$ cat src/rtl/deser160_pkg.sv
// Shared types and default sizing for the 160 MHz deserializer phase calibration.
// Latency: n/a (declarations only).
// Backpressure: n/a.
package deser160_pkg;

    localparam int DEF_NPHASE = 8;
    localparam int DEF_PW     = 3;
    localparam int DEF_SETTLE = 16;
    localparam int DEF_WINDOW = 256;
    localparam int DEF_CW     = 9;

    typedef enum logic [2:0] {
        ST_IDLE    = 3'd0,
        ST_SETTLE  = 3'd1,
        ST_MEASURE = 3'd2,
        ST_EVAL    = 3'd3,
        ST_APPLY   = 3'd4
    } cal_state_t;

    typedef logic [DEF_PW-1:0] phase_idx_t;

endpackage

$ cat src/rtl/deser160_match_counter.sv
// Strobe-qualified window counter: counts sync strobes and pattern matches up to a terminal count.
// Latency: window_end is combinational on the strobe that reaches the terminal count; counts update next clk.
// Backpressure: none; idle clk cycles (sync=0) do not advance the counters.
module deser160_match_counter
    import deser160_pkg::*;
#(
    parameter int CW = DEF_CW
) (
    input  logic          clk,
    input  logic          reset_n,
    input  logic          en,
    input  logic          clr,
    input  logic          sync,
    input  logic          match,
    input  logic [CW-1:0] term,
    output logic [CW-1:0] match_cnt,
    output logic          window_end
);

    logic [CW-1:0] strobe_cnt_q, strobe_cnt_d;
    logic [CW-1:0] match_cnt_q, match_cnt_d;

    // Terminal strobe is flagged independently of clr so the controller can clear on it.
    assign window_end = en && sync && (strobe_cnt_q == term - 1'b1);
    assign match_cnt  = match_cnt_q;

    // Clear has priority; otherwise each qualified strobe advances, matches saturate at term.
    always_comb begin
        strobe_cnt_d = strobe_cnt_q;
        match_cnt_d  = match_cnt_q;
        if (clr) begin
            strobe_cnt_d = '0;
            match_cnt_d  = '0;
        end else if (en && sync) begin
            strobe_cnt_d = strobe_cnt_q + 1'b1;
            if (match && (match_cnt_q < term)) begin
                match_cnt_d = match_cnt_q + 1'b1;
            end
        end
    end

    // Counter registers with synchronous active-low reset.
    always_ff @(posedge clk) begin
        if (!reset_n) begin
            strobe_cnt_q <= '0;
            match_cnt_q  <= '0;
        end else begin
            strobe_cnt_q <= strobe_cnt_d;
            match_cnt_q  <= match_cnt_d;
        end
    end

endmodule

$ cat src/rtl/deser160_phase_calib.sv
// Sweeps the sampling phase, scores each against the training nibble, and applies the centre of the longest perfect run.
// Latency: NPHASE*(SETTLE+WINDOW+1)+2 clk from start to done with sync every clk.
// Backpressure: progress is paced by sync strobes only; start is ignored while busy.
module deser160_phase_calib
    import deser160_pkg::*;
#(
    parameter int NPHASE = DEF_NPHASE,
    parameter int PW     = DEF_PW,
    parameter int SETTLE = DEF_SETTLE,
    parameter int WINDOW = DEF_WINDOW,
    parameter int CW     = DEF_CW
) (
    input  logic          clk,
    input  logic          reset_n,
    input  logic          sync,
    input  logic [3:0]    data,
    input  logic [3:0]    pattern,
    input  logic          start,
    output logic [PW-1:0] phase_sel,
    output logic          busy,
    output logic          done,
    output logic          locked,
    output logic [PW:0]   best_len,
    output logic [CW-1:0] best_cnt
);

    localparam logic [CW-1:0] SETTLE_TC = CW'(SETTLE);
    localparam logic [CW-1:0] WINDOW_TC = CW'(WINDOW);
    localparam logic [PW-1:0] LAST_PH   = PW'(NPHASE - 1);

    cal_state_t    state_q, state_d;
    logic [PW-1:0] p_q, p_d;
    logic [PW-1:0] phase_sel_q, phase_sel_d;
    logic          busy_q, busy_d;
    logic          done_q, done_d;
    logic          locked_q, locked_d;
    logic [PW:0]   best_len_q, best_len_d;
    logic [PW-1:0] best_start_q, best_start_d;
    logic [PW:0]   cur_len_q, cur_len_d;
    logic [PW-1:0] cur_start_q, cur_start_d;
    logic [CW-1:0] best_cnt_q, best_cnt_d;
    logic [PW-1:0] max_ph_q, max_ph_d;

    logic          cnt_en, cnt_clr, window_end;
    logic [CW-1:0] cnt_term, m_cnt;
    logic          perfect, last_ph;
    logic [PW:0]   run_len;
    logic [PW-1:0] run_start;

    // The same counter measures the settle period and the match window; only the terminal count differs.
    assign cnt_en   = (state_q == ST_SETTLE) || (state_q == ST_MEASURE);
    assign cnt_term = (state_q == ST_MEASURE) ? WINDOW_TC : SETTLE_TC;
    assign perfect  = (m_cnt == WINDOW_TC);
    assign last_ph  = (p_q == LAST_PH);

    deser160_match_counter #(.CW(CW)) u_cnt (
        .clk        (clk),
        .reset_n    (reset_n),
        .en         (cnt_en),
        .clr        (cnt_clr),
        .sync       (sync),
        .match      (data == pattern),
        .term       (cnt_term),
        .match_cnt  (m_cnt),
        .window_end (window_end)
    );

    // Next-state and next-output computation for the calibration sequence.
    always_comb begin
        state_d      = state_q;
        p_d          = p_q;
        phase_sel_d  = phase_sel_q;
        busy_d       = busy_q;
        done_d       = 1'b0;
        locked_d     = locked_q;
        best_len_d   = best_len_q;
        best_start_d = best_start_q;
        cur_len_d    = cur_len_q;
        cur_start_d  = cur_start_q;
        best_cnt_d   = best_cnt_q;
        max_ph_d     = max_ph_q;
        cnt_clr      = 1'b0;
        run_len      = cur_len_q;
        run_start    = cur_start_q;

        case (state_q)
            ST_IDLE: begin
                if (start) begin
                    p_d          = '0;
                    phase_sel_d  = '0;
                    busy_d       = 1'b1;
                    locked_d     = 1'b0;
                    best_len_d   = '0;
                    best_start_d = '0;
                    cur_len_d    = '0;
                    cur_start_d  = '0;
                    best_cnt_d   = '0;
                    max_ph_d     = '0;
                    cnt_clr      = 1'b1;
                    state_d      = ST_SETTLE;
                end
            end
            ST_SETTLE: begin
                if (window_end) begin
                    cnt_clr = 1'b1;
                    state_d = ST_MEASURE;
                end
            end
            ST_MEASURE: begin
                // Match count is kept until EVAL has consumed it.
                if (window_end) begin
                    state_d = ST_EVAL;
                end
            end
            ST_EVAL: begin
                cnt_clr = 1'b1;
                // Strictly greater: ties keep the lower phase.
                if (m_cnt > best_cnt_q) begin
                    best_cnt_d = m_cnt;
                    max_ph_d   = p_q;
                end
                if (perfect) begin
                    if (cur_len_q == '0) begin
                        run_start = p_q;
                    end
                    run_len = cur_len_q + 1'b1;
                end
                // A run closes on an imperfect phase or at the top phase (no wrap to phase 0).
                if (!perfect || last_ph) begin
                    if (run_len > best_len_q) begin
                        best_len_d   = run_len;
                        best_start_d = run_start;
                    end
                    cur_len_d = '0;
                end else begin
                    cur_len_d   = run_len;
                    cur_start_d = run_start;
                end
                if (last_ph) begin
                    state_d = ST_APPLY;
                end else begin
                    p_d         = p_q + 1'b1;
                    phase_sel_d = p_q + 1'b1;
                    state_d     = ST_SETTLE;
                end
            end
            ST_APPLY: begin
                if (best_len_q != '0) begin
                    phase_sel_d = best_start_q + PW'((best_len_q - 1'b1) >> 1);
                    locked_d    = 1'b1;
                end else begin
                    phase_sel_d = max_ph_q;
                    locked_d    = 1'b0;
                end
                busy_d  = 1'b0;
                done_d  = 1'b1;
                state_d = ST_IDLE;
            end
            default: begin
                state_d = ST_IDLE;
            end
        endcase
    end

    // Single registered FSM: state, trackers and all outputs; reset aborts without a done pulse.
    always_ff @(posedge clk) begin
        if (!reset_n) begin
            state_q      <= ST_IDLE;
            p_q          <= '0;
            phase_sel_q  <= '0;
            busy_q       <= 1'b0;
            done_q       <= 1'b0;
            locked_q     <= 1'b0;
            best_len_q   <= '0;
            best_start_q <= '0;
            cur_len_q    <= '0;
            cur_start_q  <= '0;
            best_cnt_q   <= '0;
            max_ph_q     <= '0;
        end else begin
            state_q      <= state_d;
            p_q          <= p_d;
            phase_sel_q  <= phase_sel_d;
            busy_q       <= busy_d;
            done_q       <= done_d;
            locked_q     <= locked_d;
            best_len_q   <= best_len_d;
            best_start_q <= best_start_d;
            cur_len_q    <= cur_len_d;
            cur_start_q  <= cur_start_d;
            best_cnt_q   <= best_cnt_d;
            max_ph_q     <= max_ph_d;
        end
    end

    assign phase_sel = phase_sel_q;
    assign busy      = busy_q;
    assign done      = done_q;
    assign locked    = locked_q;
    assign best_len  = best_len_q;
    assign best_cnt  = best_cnt_q;

endmodule

$ cat config.mk
export PLATFORM = ihp-sg13g2
export DESIGN_NAME = deser160_phase_calib
export DESIGN_NICKNAME = d
export VERILOG_FILES = /design/src/rtl/deser160_pkg.sv /design/src/rtl/deser160_match_counter.sv /design/src/rtl/deser160_phase_calib.sv
export SDC_FILE = /design/constraint.sdc
export NUM_CORES = 1
export LEC_CHECK = 0
export ABC_AREA = 1
export BUFFER_PORTS_ARGS = -buffer_cell sg13g2_buf_2
export CORE_ASPECT_RATIO = 0.8
export CORE_MARGIN = 20
export CORE_UTILIZATION = 55
export DETAILED_ROUTE_END_ITERATION = 10
export PLACE_DENSITY = 0.75
export SYNTH_ARGS = -nofsm -noshare
export SYNTH_HDL_FRONTEND = slang
export SYNTH_HIERARCHICAL = 1
export SYNTH_SLANG_ARGS = --single-unit
$ cat constraint.sdc
create_clock -name clk -period 1.9 [get_ports clk]
set_input_delay 0.19 -clock clk [delete_from_list [all_inputs] [get_ports clk]]
set_output_delay 0.19 -clock clk [all_outputs]
set_load 0.005 [all_outputs]
Word-level counts from Yosys, hierarchy flattened
Cells that the tools add are included.

operators by class
  bitwise logic cells = 1
  magnitude comparators = 3
  div/mod/pow operators = 0
  $add $sub $neg = 7
  shifts and indexed selects = 0
  reductions and logical operators = 22
  $mul = 0
  eq/ne operators = 16
  multiplexer cells = 40

operator list
  kind                                                                 count
  3-bit 2-to-1 mux                                                     13
  9-bit 2-to-1 mux                                                     3
  4-bit 2-to-1 mux                                                     6
  3-bit one-hot mux with 2 select lines                                4
  9-bit by 1-bit adder with 9-bit output (second input constant)       2
  9-bit one-hot mux with 2 select lines                                1
  4-bit one-hot mux with 2 select lines                                2
  3-bit AND reduction                                                  5
  2-bit inequality test (second input constant)                        6
  3-bit one-hot mux with 4 select lines                                1
  9-bit == test                                                        1
  9-bit == test (second input constant)                                1
  9-bit greater-than comparator                                        1
  9-bit < comparator                                                   1
  3-bit one-hot mux with 3 select lines                                1
  9-bit by 1-bit subtractor with 9-bit output (second input constant)  1
  3-bit by 2-bit == test with 1-bit output (second input constant)     2
  3-bit == test (second input constant)                                2
  1-bit 2-to-1 mux                                                     6
  2-bit AND reduction                                                  3
  4-bit by 1-bit adder with 4-bit output (second input constant)       1
  4-bit == test                                                        1
  4-bit greater-than comparator                                        1
  4-bit zero test                                                      1
  17 further kinds                                                     23

storage, ports and cells
  memories kept = 0
  register bits after elaboration = 56
  bits in latches = 0
  bits in writable memories = 0
  ROM bits = 0

Logic depth before layout (Yosys ltp)
Gate-level depths: netlist of run 1.

  depth in word-level cells = 8
  gate-level depth with buffers = 17

Cells and area by module
The synthesis of run 1 kept the hierarchy.

by module, submodules not included
  module                  cells an instance  instances  area an instance (um^2)
  deser160_phase_calib    325                1          4,323.5
  deser160_match_counter  182                1          2,391.2

Worst setup path before layout of run 1
Ideal clock, no wire load.

  kind = register to register
  from = register state_q[0]
  to = register u_cnt.strobe_cnt_q[0]
  cell stages (with the launch flop) = 18
  library setup time = 0.129 ns
  path slack = 0.169 ns
  arrival time = 1.602 ns
  buffers on the path = 1
  cells stage by stage = dfrbpq_1 nor2_1 nand2_1 inv_1 a21oi_1 inv_1 nand2_2 a21oi_1 nand2_1 nor4_1 nand2_1 nor2_1 inv_1 o21ai_1 nor2b_2 inv_1 buf_1 nor3_1

between the ends
  longest elaborated chain between the ends = 8

RTL lines
  what                                         line                          text
  from (decl)                                  deser160_phase_calib.sv:31    cal_state_t state_q, state_d;
  from (signal assigned)                       deser160_phase_calib.sv:181   state_q <= state_d;
  3-bit by 2-bit == test with 1-bit output     deser160_phase_calib.sv:52    assign cnt_term = (state_q == ST_MEASURE) ? WINDOW_TC : SETTLE_TC;
  9-bit 2-to-1 mux                             deser160_phase_calib.sv:52
  named net cnt_term[4]                        deser160_phase_calib.sv:45    logic [CW-1:0] cnt_term, m_cnt;
  9-bit by 1-bit subtractor with 9-bit output  deser160_match_counter.sv:24  assign window_end = en && sync && (strobe_cnt_q == term - 1'b1);
  9-bit == test                                deser160_match_counter.sv:24
  1-bit logical AND                            deser160_match_counter.sv:24
  named net window_end                         deser160_phase_calib.sv:44    logic cnt_en, cnt_clr, window_end;
  1-bit 2-to-1 mux                             deser160_phase_calib.sv:104   if (window_end) begin
  1-bit one-hot mux with 3 select lines        deser160_phase_calib.sv:86    case (state_q)
  named net cnt_clr                            deser160_phase_calib.sv:44
  2-bit OR reduction (no source line)          n/a
  to (signal assigned)                         deser160_match_counter.sv:48  strobe_cnt_q <= strobe_cnt_d;
  to (decl)                                    deser160_match_counter.sv:20  logic [CW-1:0] strobe_cnt_q, strobe_cnt_d;

The timed path passes the listed nets, and every way through them passes these cells.
A chain may end at the register's enable or synchronous reset.

Final worst setup path of run 1
  from = register state_q[0]
  to = register u_cnt.match_cnt_q[0], in the netlist u_cnt/match_cnt[0]

between the ends
  longest elaborated chain between the ends = 8

RTL lines
  what                                         line                          text
  3-bit by 2-bit == test with 1-bit output     deser160_phase_calib.sv:52
  9-bit 2-to-1 mux                             deser160_phase_calib.sv:52
  named net cnt_term[4]                        deser160_phase_calib.sv:45
  9-bit by 1-bit subtractor with 9-bit output  deser160_match_counter.sv:24
  9-bit == test                                deser160_match_counter.sv:24
  1-bit logical AND                            deser160_match_counter.sv:24
  named net window_end                         deser160_phase_calib.sv:44
  1-bit 2-to-1 mux                             deser160_phase_calib.sv:104
  1-bit one-hot mux with 3 select lines        deser160_phase_calib.sv:86
  named net cnt_clr                            deser160_phase_calib.sv:44
  2-bit OR reduction (no source line)          n/a
  to (signal assigned)                         deser160_match_counter.sv:49  match_cnt_q <= match_cnt_d;
  to (decl)                                    deser160_match_counter.sv:21  logic [CW-1:0] match_cnt_q, match_cnt_d;

The timed path passes the listed nets, and every way through them passes these cells.

==> impl_metrics.ini, run 1 <==
[run_status]
status = complete, no violations

[worst_setup_path]
r2r_cells = 17
worstSetupEndpoint = u_cnt/match_cnt[0]
path_class = reg -> reg
r2r_end = u_cnt/match_cnt[0]
cp-end-kind = flip-flop
worst-r2r-setup-slack_ps = 170
crit_arrival_ps = 1840
critPathLaunchType = flip-flop
r2r_start = state_q[0]
crit_required_ps = 2010
startpoint = state_q[0]
cp_max_fo = 6

[grt]
gr-total-overflow = 0
grt_start_max_net_pins = 9
grt_pass1_vias = 3463
grt_pass1_wl_um = 19600
antenna_found_initial = 0
grt_use_total = 0.0728

[route]
first_pass_iters = 4
wl_metal3_um = 5710
drc_errors = 0
dr_wl_metal4_um = 299
wl_per_cell_um = 18.8
drt-metal2-wl_um = 5910
vias = 3427
top_layer = Metal4
drt_iter0_drc = 169
ant_nets = 0
drt-total-wl_um = 11900
via_per_inst = 5.41

[placement]
port_buffers = 30
dp_worst_setup_slack_ps = 23.8
gp_congestion = 0.528
place_hpwl_um = 9540

[die]
die_h_um = 139
start_util = 0.576
n_tap_cell = 0
dieArea_um2 = 22700
design.core.area_um2 = 11700
rows = 25
ios = 31
die_width_um = 164

[clock_network]
hold_buffers = 0
cts_tree = built
clock_latency_ps = 230
clkSlewWorstSetupHoldPaths_ps = 50
cts_buffers = 9
root_buffer = buf_4
clk_path_buf_depth = 2
cts.sinks = 56
htreeDepth = 3
ctsResizeCount = 0
cts_setup_buffers = 0

[sta]
fin_crit_sh = 0.908
fin_ws_ps = 175
finalSetupViolCount = 0
fanout_violations = 0
skew_ps = 7.91
slew_violations = 0
fmax_mhz = 580
finalSetupTns_ps = 0
grt_setup_unrepaired = yes
hold_violations = 0
tightest_slew_ps = 240
min_period_ps = 1730
relSlewSlack = 0.904

[logic_synthesis]
ys_types = 31
ys_seq_area_frac = 0.409
syn_avg_cell_area_um2 = 13.2
syn_area_um2 = 6720
synth-seq-cells = 56
synth-warning-count = 4
synth_cells = 507

[finish]
drive_gt1_frac = 0.192
final_util = 0.667
diodes = 0
final_nets = 648
area_delta_synth_final_pct = 15.8

[power]
ir_worst_vdd_v = 0.00684
leakage_nw = 266
powerDensity_nw_per_um2 = 387

[min_path]
holdPathStages = 3
hp-class = in -> reg

[run]
cap_violations = 0
critical path: stages, from the launching register on:
cell	delay, ps
dfrbpq_2	210
nor2_2	80
nand2_1	80
buf_2	100
inv_1	60
nand4_1	180
xnor2_1	150
nand2_1	70
o21ai_1	50
nor2_1	50
nand2_1	40
nor2_1	30
inv_1	50
o21ai_1	80
nor2b_2	90
buf_2	140
nand2_1	70
a21oi_1	60
cell usage after synthesis:
cell / number / area, um^2
dfrbpq_1: 56 / 2740
nand2_1: 85 / 617
nand2b_1: 10 / 90.7
tielo: 1 / 7.26
and2_2: 1 / 10.9
nand4_1: 3 / 32.7
o21ai_1: 18 / 163
inv_1: 63 / 343
and2_1: 3 / 27.2
nor2b_2: 7 / 88.9
nor4_1: 5 / 54.4
inv_4: 1 / 10.9
a21oi_2: 5 / 72.6
nand3_1: 43 / 390
nand3b_1: 1 / 12.7
nand2_2: 18 / 196
nand2b_2: 1 / 14.5
buf_2: 3 / 27.2
nor2_1: 40 / 290
a221oi_1: 2 / 29.0
tiehi: 2 / 14.5
nor2b_1: 5 / 45.4
nor2_2: 27 / 294
nor3_1: 9 / 81.6
a22oi_1: 10 / 108
buf_1: 5 / 36.3
a21oi_1: 44 / 399
xor2_1: 8 / 116
inv_2: 9 / 65.3
xnor2_1: 15 / 218
nor3_2: 7 / 114
routing by layer:
metal,up-vias,track usage
Metal5,-,0
Metal4,0,0
Metal3,70,0.127
Metal2,1500,0.168
Metal1,1857,-
worst min-delay path by stage:
stage	from	endpoint	slack [ps]
6_report	sync	u_cnt/strobe_cnt_q[0]	190
5_1_grt	sync	u_cnt/strobe_cnt_q[0]	170
4_1_cts	sync	u_cnt/strobe_cnt_q[0]	170
3_5_place_dp	max_ph_q[1]	max_ph_q[1]	300
3_3_place_gp	max_ph_q[1]	max_ph_q[1]	290
2_1_floorplan	max_ph_q[0]	max_ph_q[0]	280
state kept, by name (all words and copies together), names as in the netlist:
register / flops
locked: 1
p_q: 3
best_start_q: 3
u_cnt/match_cnt: 9
busy: 1
u_cnt/strobe_cnt_q: 9
state_q: 3
done: 1
cur_len_q: 4
cur_start_q: 3
best_len: 4
phase_sel: 3
best_cnt: 9
max_ph_q: 3
report_power, final:
group | switching, W | total (W) | internal, W
registers | 0.0000610 | 0.00180 | 0.00174
clock network | 0.000249 | 0.000425 | 0.000175
logic | 0.000494 | 0.000779 | 0.000285
total | 0.000804 | 0.00301 | 0.00220
final cells by class:
type	count	area, um^2
Clock buffer	9	131
Timing Repair Buffer	50	428
Tie cell	79	573
Sequential cell	56	2750
Multi-Input combinational cell	367	3470
Fill cell	648	3880
Inverter	73	425
logic make-up after synthesis:
kind of cell              count (synthesis)  synth area share
and+or+nand+nor                         265             0.352
DFF                                      56             0.409
AOI/OAI and AO/OA                        79             0.115
xor gates and xnor gates                 23            0.0497
buffers and inverters                    81            0.0719
other                                     3           0.00324
per-stage QoR:
stage | total power, W | hold slack, ps | cells | instance area (um^2)
after CTS | 0.00301 | 174 | 634 | 7760
after detailed placement | 0.00258 | 297 | 625 | 7630
after floorplan | 0.00238 | 277 | 583 | 7270
final | 0.00301 | 194 | 634 | 7770
after global placement | 0.00257 | 293 | 625 | 7630
after global routing | 0.00315 | 167 | 634 | 7770
layout by cell type (no fill, tap or decap), types with 17 or more instances in the layout:
cell type  netlist  final
nor2_1          40     39
nand2_2         18     18
tielo            1     23
a21oi_1         44     44
inv_1           63     62
nand3_1         43     43
nor2_2          27     28
buf_2            3     32
buf_1            5     17
nand2_1         85     85
dfrbpq_1        56     54
o21ai_1         18     18
tiehi            2     56
Power figures use the tool's default switching activity.
==> run 2, diff against run 1 <==
CORE_UTILIZATION = 50   (was 55)
GPL_ROUTABILITY_DRIVEN = 1   (was unset)
PLACE_DENSITY = 0.69   (was 0.75)
==> run 2 against run 1 <==
Net effect:
- sequential share of layout area fell by 0.056 points
- worst hold slack got worse by 20 ps
- clock skew fell by 1.1 ps
- global-route usage fell by 0.072 points
- cell count fell by 0.16%
- via count fell by 3.3%
- wire length rose by 3.6%
- combinational power rose by 2.6%
- register-to-register slack improved by 20 ps
- clock power rose by 1%
- non-clock buffer count fell by 1
- first-iteration DRC count rose by 25%
- critical path type unchanged
==> impl_metrics.ini, run 2 (synthesis results as in run 1) <==
[route]
drt_iter0_drc = 212
drt-total-wl_um = 12300
first_pass_iters = 4
wl_per_cell_um = 19.5
via_per_inst = 5.24
drc_errors = 0
vias = 3314
ant_nets = 0

[placement]
port_buffers = 30
gp_congestion = 0.538
place_hpwl_um = 10000
dpl_cell_area_um2 = 7620
dp.cells = 623

[die]
rows = 26
ios = 31
die_width_um = 170
die_h_um = 144
design.core.area_um2 = 12700
n_tap_cell = 0
dieArea_um2 = 24400
start_util = 0.529

[worst_setup_path]
crit_arrival_ps = 1820
cp_max_fo = 8
path_class = reg -> reg
crit_required_ps = 2020
critPathLaunchType = flip-flop
cp-end-kind = flip-flop

[grt]
grt_start_max_net_pins = 9
antenna_found_initial = 0
grt_pass1_wl_um = 20200
grt_use_total = 0.0721
grt_pass1_vias = 3452
gr-total-overflow = 0

[power]
power_switching_share = 0.271
p_seq_frac = 0.595
switchingPower_w = 0.000821
powerDensity_nw_per_um2 = 389
leakage_nw = 333
p_clk_frac = 0.142
p_int_w = 0.00221
combPwrFrac = 0.263
ir_worst_vdd_v = 0.00521

[run]
cap_violations = 0

[sta]
fanout_violations = 0
fin_crit_sh = 0.898
finalSetupViolCount = 0
skew_ps = 6.83
relSlewSlack = 0.897
hold_violations = 0
slew_violations = 0
tightest_slew_ps = 258
fmax_mhz = 586
min_period_ps = 1710

[clock_network]
cts_tree = built
root_buffer = buf_4
cts.sinks = 56
clock_latency_ps = 240
clkSlewWorstSetupHoldPaths_ps = 60
cts_buffers = 9
clk_path_buf_depth = 2
htreeDepth = 3
hold_buffers = 0

[finish]
diodes = 0
fill_cells = 711
seqCellArea_um2 = 2750
area_delta_synth_final_pct = 15.9
final_area_um2 = 7780
mostFrequentLayoutCells = 85 x nand2_1, 62 x inv_1, 56 x tiehi, 55 x dfrbpq_1, 44 x a21oi_1
final_nets = 647
multi_input_area_um2 = 3470
drive_gt1_frac = 0.193
instances_no_fill = 633
final_common_cell = nand2_1

[min_path]
hp-class = in -> reg

[run_status]
status = complete, no violations
run 2: final timing paths:
check / start / endpoint / slack [ps] / depth (start not counted)
max reg2reg: state_q[0] / u_cnt/strobe_cnt_q[6] / 190 / 17
min: reset_n / cur_start_q[1] / 170 / 3
max: state_q[0] / u_cnt/strobe_cnt_q[6] / 190 / 17
min reg2reg: busy / busy / 310 / 2
run 2: timing repair:
item,in CTS,in global routing
setup buffers,0,1
setup endpoints to repair,0,19
gates resized for setup,0,7
run 2: power groups by stage:
stage	Combinational [W]	Clock (W)	Sequential (W)
final	0.000799	0.000430	0.00180
after floorplan	0.000572	0	0.00181
after global routing	0.000885	0.000483	0.00181
after global placement	0.000764	0	0.00182
after detailed placement	0.000778	0	0.00183
after CTS	0.000781	0.000442	0.00180
run 2: per-layer routing:
| layer | vias to the layer above | routed length, um | GRT usage |
|---|---|---|---|
| Metal3 | 47 | 5710 | 0.119 |
| Metal4 | 0 | 199 | 0 |
| Metal2 | 1423 | 6430 | 0.177 |
| Metal1 | 1844 | - | - |
| Metal5 | - | 0 | 0 |
run 2: cell type report:
class | count | share of cell area
clock buffer | 9 | 0.0168
timing repair buffer | 49 | 0.0562
tie | 79 | 0.0737
inverter | 73 | 0.0546
sequential | 56 | 0.353
multi-input combinational | 367 | 0.446
run 2: through the flow:
stage | power, W | hold slack [ps] | setup TNS, ps | setup WS [ps] | utilization
global placement | 0.00258 | 291 | 0 | 186 | 0.601
CTS | 0.00302 | 165 | 0 | 45.9 | 0.611
detailed placement | 0.00260 | 295 | 0 | 62.3 | 0.601
global route | 0.00318 | 160 | -21.8 | -9.71 | 0.613
finish | 0.00303 | 174 | 0 | 193 | 0.613
floorplan | 0.00238 | 277 | 0 | 169 | -
run 2: worst max-delay path, cell delays in order, from the launching register on:
cell and delay [ps]:
dfrbpq_2 210, nor2_2 80, nand2_1 80, buf_2 100, inv_1 60, nand4_1 160, xnor2_1 160, nand2_1 70
o21ai_1 50, nor2_1 50, nand2_1 40, nor2_1 30, inv_1 40, o21ai_1 80, nor2b_2 100, inv_4 70
buf_8 90, nor3_1 100
==> run 3, diff against run 2 <==
CORE_ASPECT_RATIO = unset   (was 0.8)
PLACE_DENSITY = 0.7   (was 0.69)
SLEW_MARGIN = 20   (was unset)
SYNTH_HIERARCHICAL = unset   (was 1)
==> run 3 against run 2 <==
Net effect:
- non-clock buffer count fell by 9
- worst setup slack improved by 90 ps
- clock skew down 3.4 ps
- first-iteration DRC count is 46% lower
- utilization fell by 0.90 points
- largest power group unchanged
- power decreased by 24%
- combinational power decreased by 70%
- maximum frequency up 5.6%
- sequential power fell by 8%
==> impl_metrics.ini, run 3 <==
[die]
ios = 31
n_tap_cell = 0
design.core.area_um2 = 10900
dieArea_um2 = 21800
rows = 27
die_h_um = 148
die_width_um = 148
start_util = 0.530

[sta]
slew_violations = 0
hold_slack_ps = 153
hold_violations = 0
fanout_violations = 0
fin_crit_sh = 0.851
grt_setup_unrepaired = no
min_period_ps = 1620
skew_ps = 3.39
fmax_mhz = 619
finalSetupViolCount = 0
relSlewSlack = 0.880
tightest_slew_ps = 300
finalSetupTns_ps = 0

[logic_synthesis]
ys_top_cells_by_area = dfrbpq_1 47%, nand2_1 9.0%, nor2_1 7.3%, a21oi_1 5.6%, inv_1 3.9%
synth_top_cell_area_share = 0.473
synth-seq-cells = 56
ys_types = 31
syn_area_um2 = 5800
synth_common_cells = 72 x nand2_1, 58 x nor2_1, 56 x dfrbpq_1
synth_cells = 416
syn_avg_cell_area_um2 = 13.9
post-synth-top-count-cell = nand2_1
synth_top_cell_by_area = dfrbpq_1
ys.flop_type = dfrbpq_1
synth-warning-count = 1
ys_seq_area_frac = 0.473

[route]
drc_errors = 0
dr_wl_metal4_um = 206
via_per_inst = 5.38
wl_per_cell_um = 18.6
drt-metal2-wl_um = 5250
drt-total-wl_um = 9540
drt_iter0_drc = 114
wl_metal3_um = 4090
vias = 2755
first_pass_iters = 4
ant_nets = 0

[placement]
place_hpwl_um = 7610
dp.cells = 503
gp_congestion = 0.547
port_buffers = 30
dpl_cell_area_um2 = 6470

[finish]
multi_input_area_um2 = 2680
final_area_um2 = 6600
final_common_cell = nand2_1
mostFrequentLayoutCells = 72 x nand2_1, 58 x nor2_1, 56 x dfrbpq_1, 56 x tiehi, 42 x inv_1
final_util = 0.604
fill_cells = 616
final_nets = 526
area_delta_synth_final_pct = 13.9
drive_gt1_frac = 0.145
seqCellArea_um2 = 2740
diodes = 0
instances_no_fill = 512

[clock_network]
hold_buffers = 0
htreeDepth = 3
ctsResizeCount = 0
clk_path_buf_depth = 2
cts_setup_buffers = 0
cts_tree = built
clkSlewWorstSetupHoldPaths_ps = 50
cts_buffers = 9
cts.sinks = 56
root_buffer = buf_4
clock_latency_ps = 230

[power]
ir_worst_vdd_v = 0.00513
powerDensity_nw_per_um2 = 350
leakage_nw = 287

[min_path]
holdPathEnd = cur_start_q[2]
holdPathStages = 3
min_from = reset_n
hp-class = in -> reg

[grt]
gr-total-overflow = 0
antenna_found_initial = 0
grt_use_total = 0.0606
grt_pass1_vias = 2712
grt_pass1_wl_um = 15500
grt_start_max_net_pins = 9

[worst_setup_path]
crit_required_ps = 2000
cp_max_fo = 7
critical_path.max_stage_delay_ps = 240
r2r_end = best_start_q[0]
cp-end-kind = flip-flop
slowest_stage = dfrbpq_1
r2r_cells = 13
worst-r2r-setup-slack_ps = 280
crit_chain = nor2_1, nand2_2, nor2_2, nand3_1, xnor2_1, nor2_2, nor2_1, nand2_2, nand2_2, nand2_2, nand2_1, nand2_1, nor2_1
r2r_start = u_cnt.match_cnt[7]
critPathLaunchType = flip-flop
crit_arrival_ps = 1720
crit_top_cell = nand2_2
path_class = reg -> reg

[run]
cap_violations = 0

[run_status]
status = complete, no violations
==> run 3: layer usage <==
metal / vias up / part of all wire / GRT usage
Metal5: - / 0 / 0
Metal4: 0 / 0.022 / 0
Metal3: 39 / 0.43 / 0.0947
Metal2: 1192 / 0.55 / 0.155
Metal1: 1524 / - / -
==> run 3: power by group <==
part           total, W  internal [W]  switching, W
sequential      0.00165       0.00163     0.0000195
combinational  0.000239     0.0000836      0.000155
clock          0.000421      0.000175      0.000246
==> run 3: layout make-up <==
type,instances,share of cell area
sequential,56,0.416
multi-input combinational,302,0.407
tie,56,0.0616
timing repair buffer,40,0.0525
inverter,49,0.0440
clock buffer,9,0.0198
==> run 3: stage by stage <==
step	power, W	worst slack [ps]
4_1_cts	0.00233	272
3_5_place_dp	0.00191	289
6_report	0.00231	283
5_1_grt	0.00240	39.3
3_3_place_gp	0.00191	339
2_1_floorplan	0.00185	539
==> run 3: how the worst max path moves through the flow <==
stage,startpoint,endpoint,slack [ps],cells past startpoint
2_1_floorplan,u_cnt.match_cnt[8],best_start_q[0],540,14
3_3_place_gp,u_cnt.match_cnt[6],best_len[0],340,13
3_5_place_dp,u_cnt.match_cnt[7],best_start_q[0],290,13
4_1_cts,u_cnt.match_cnt[7],best_start_q[0],270,13
5_1_grt,u_cnt.match_cnt[7],best_start_q[1],40,13
6_report,u_cnt.match_cnt[7],best_start_q[0],280,13
==> run 3: logic make-up after synthesis <==
group,Yosys count,share of synthesized area
AOI/OAI and AO/OA,56,0.0917
xor gates and xnor gates,12,0.0301
buffers and inverters,57,0.0623
DFF,56,0.473
other,1,0.00125
and+or+nand+nor,234,0.341
==> run 3: worst max-delay path, delay by kind of cell (launching register included) <==
kind | cells | cell delay (ps)
xor+xnor | 1 | 210
flops | 1 | 240
simple gates | 12 | 1040
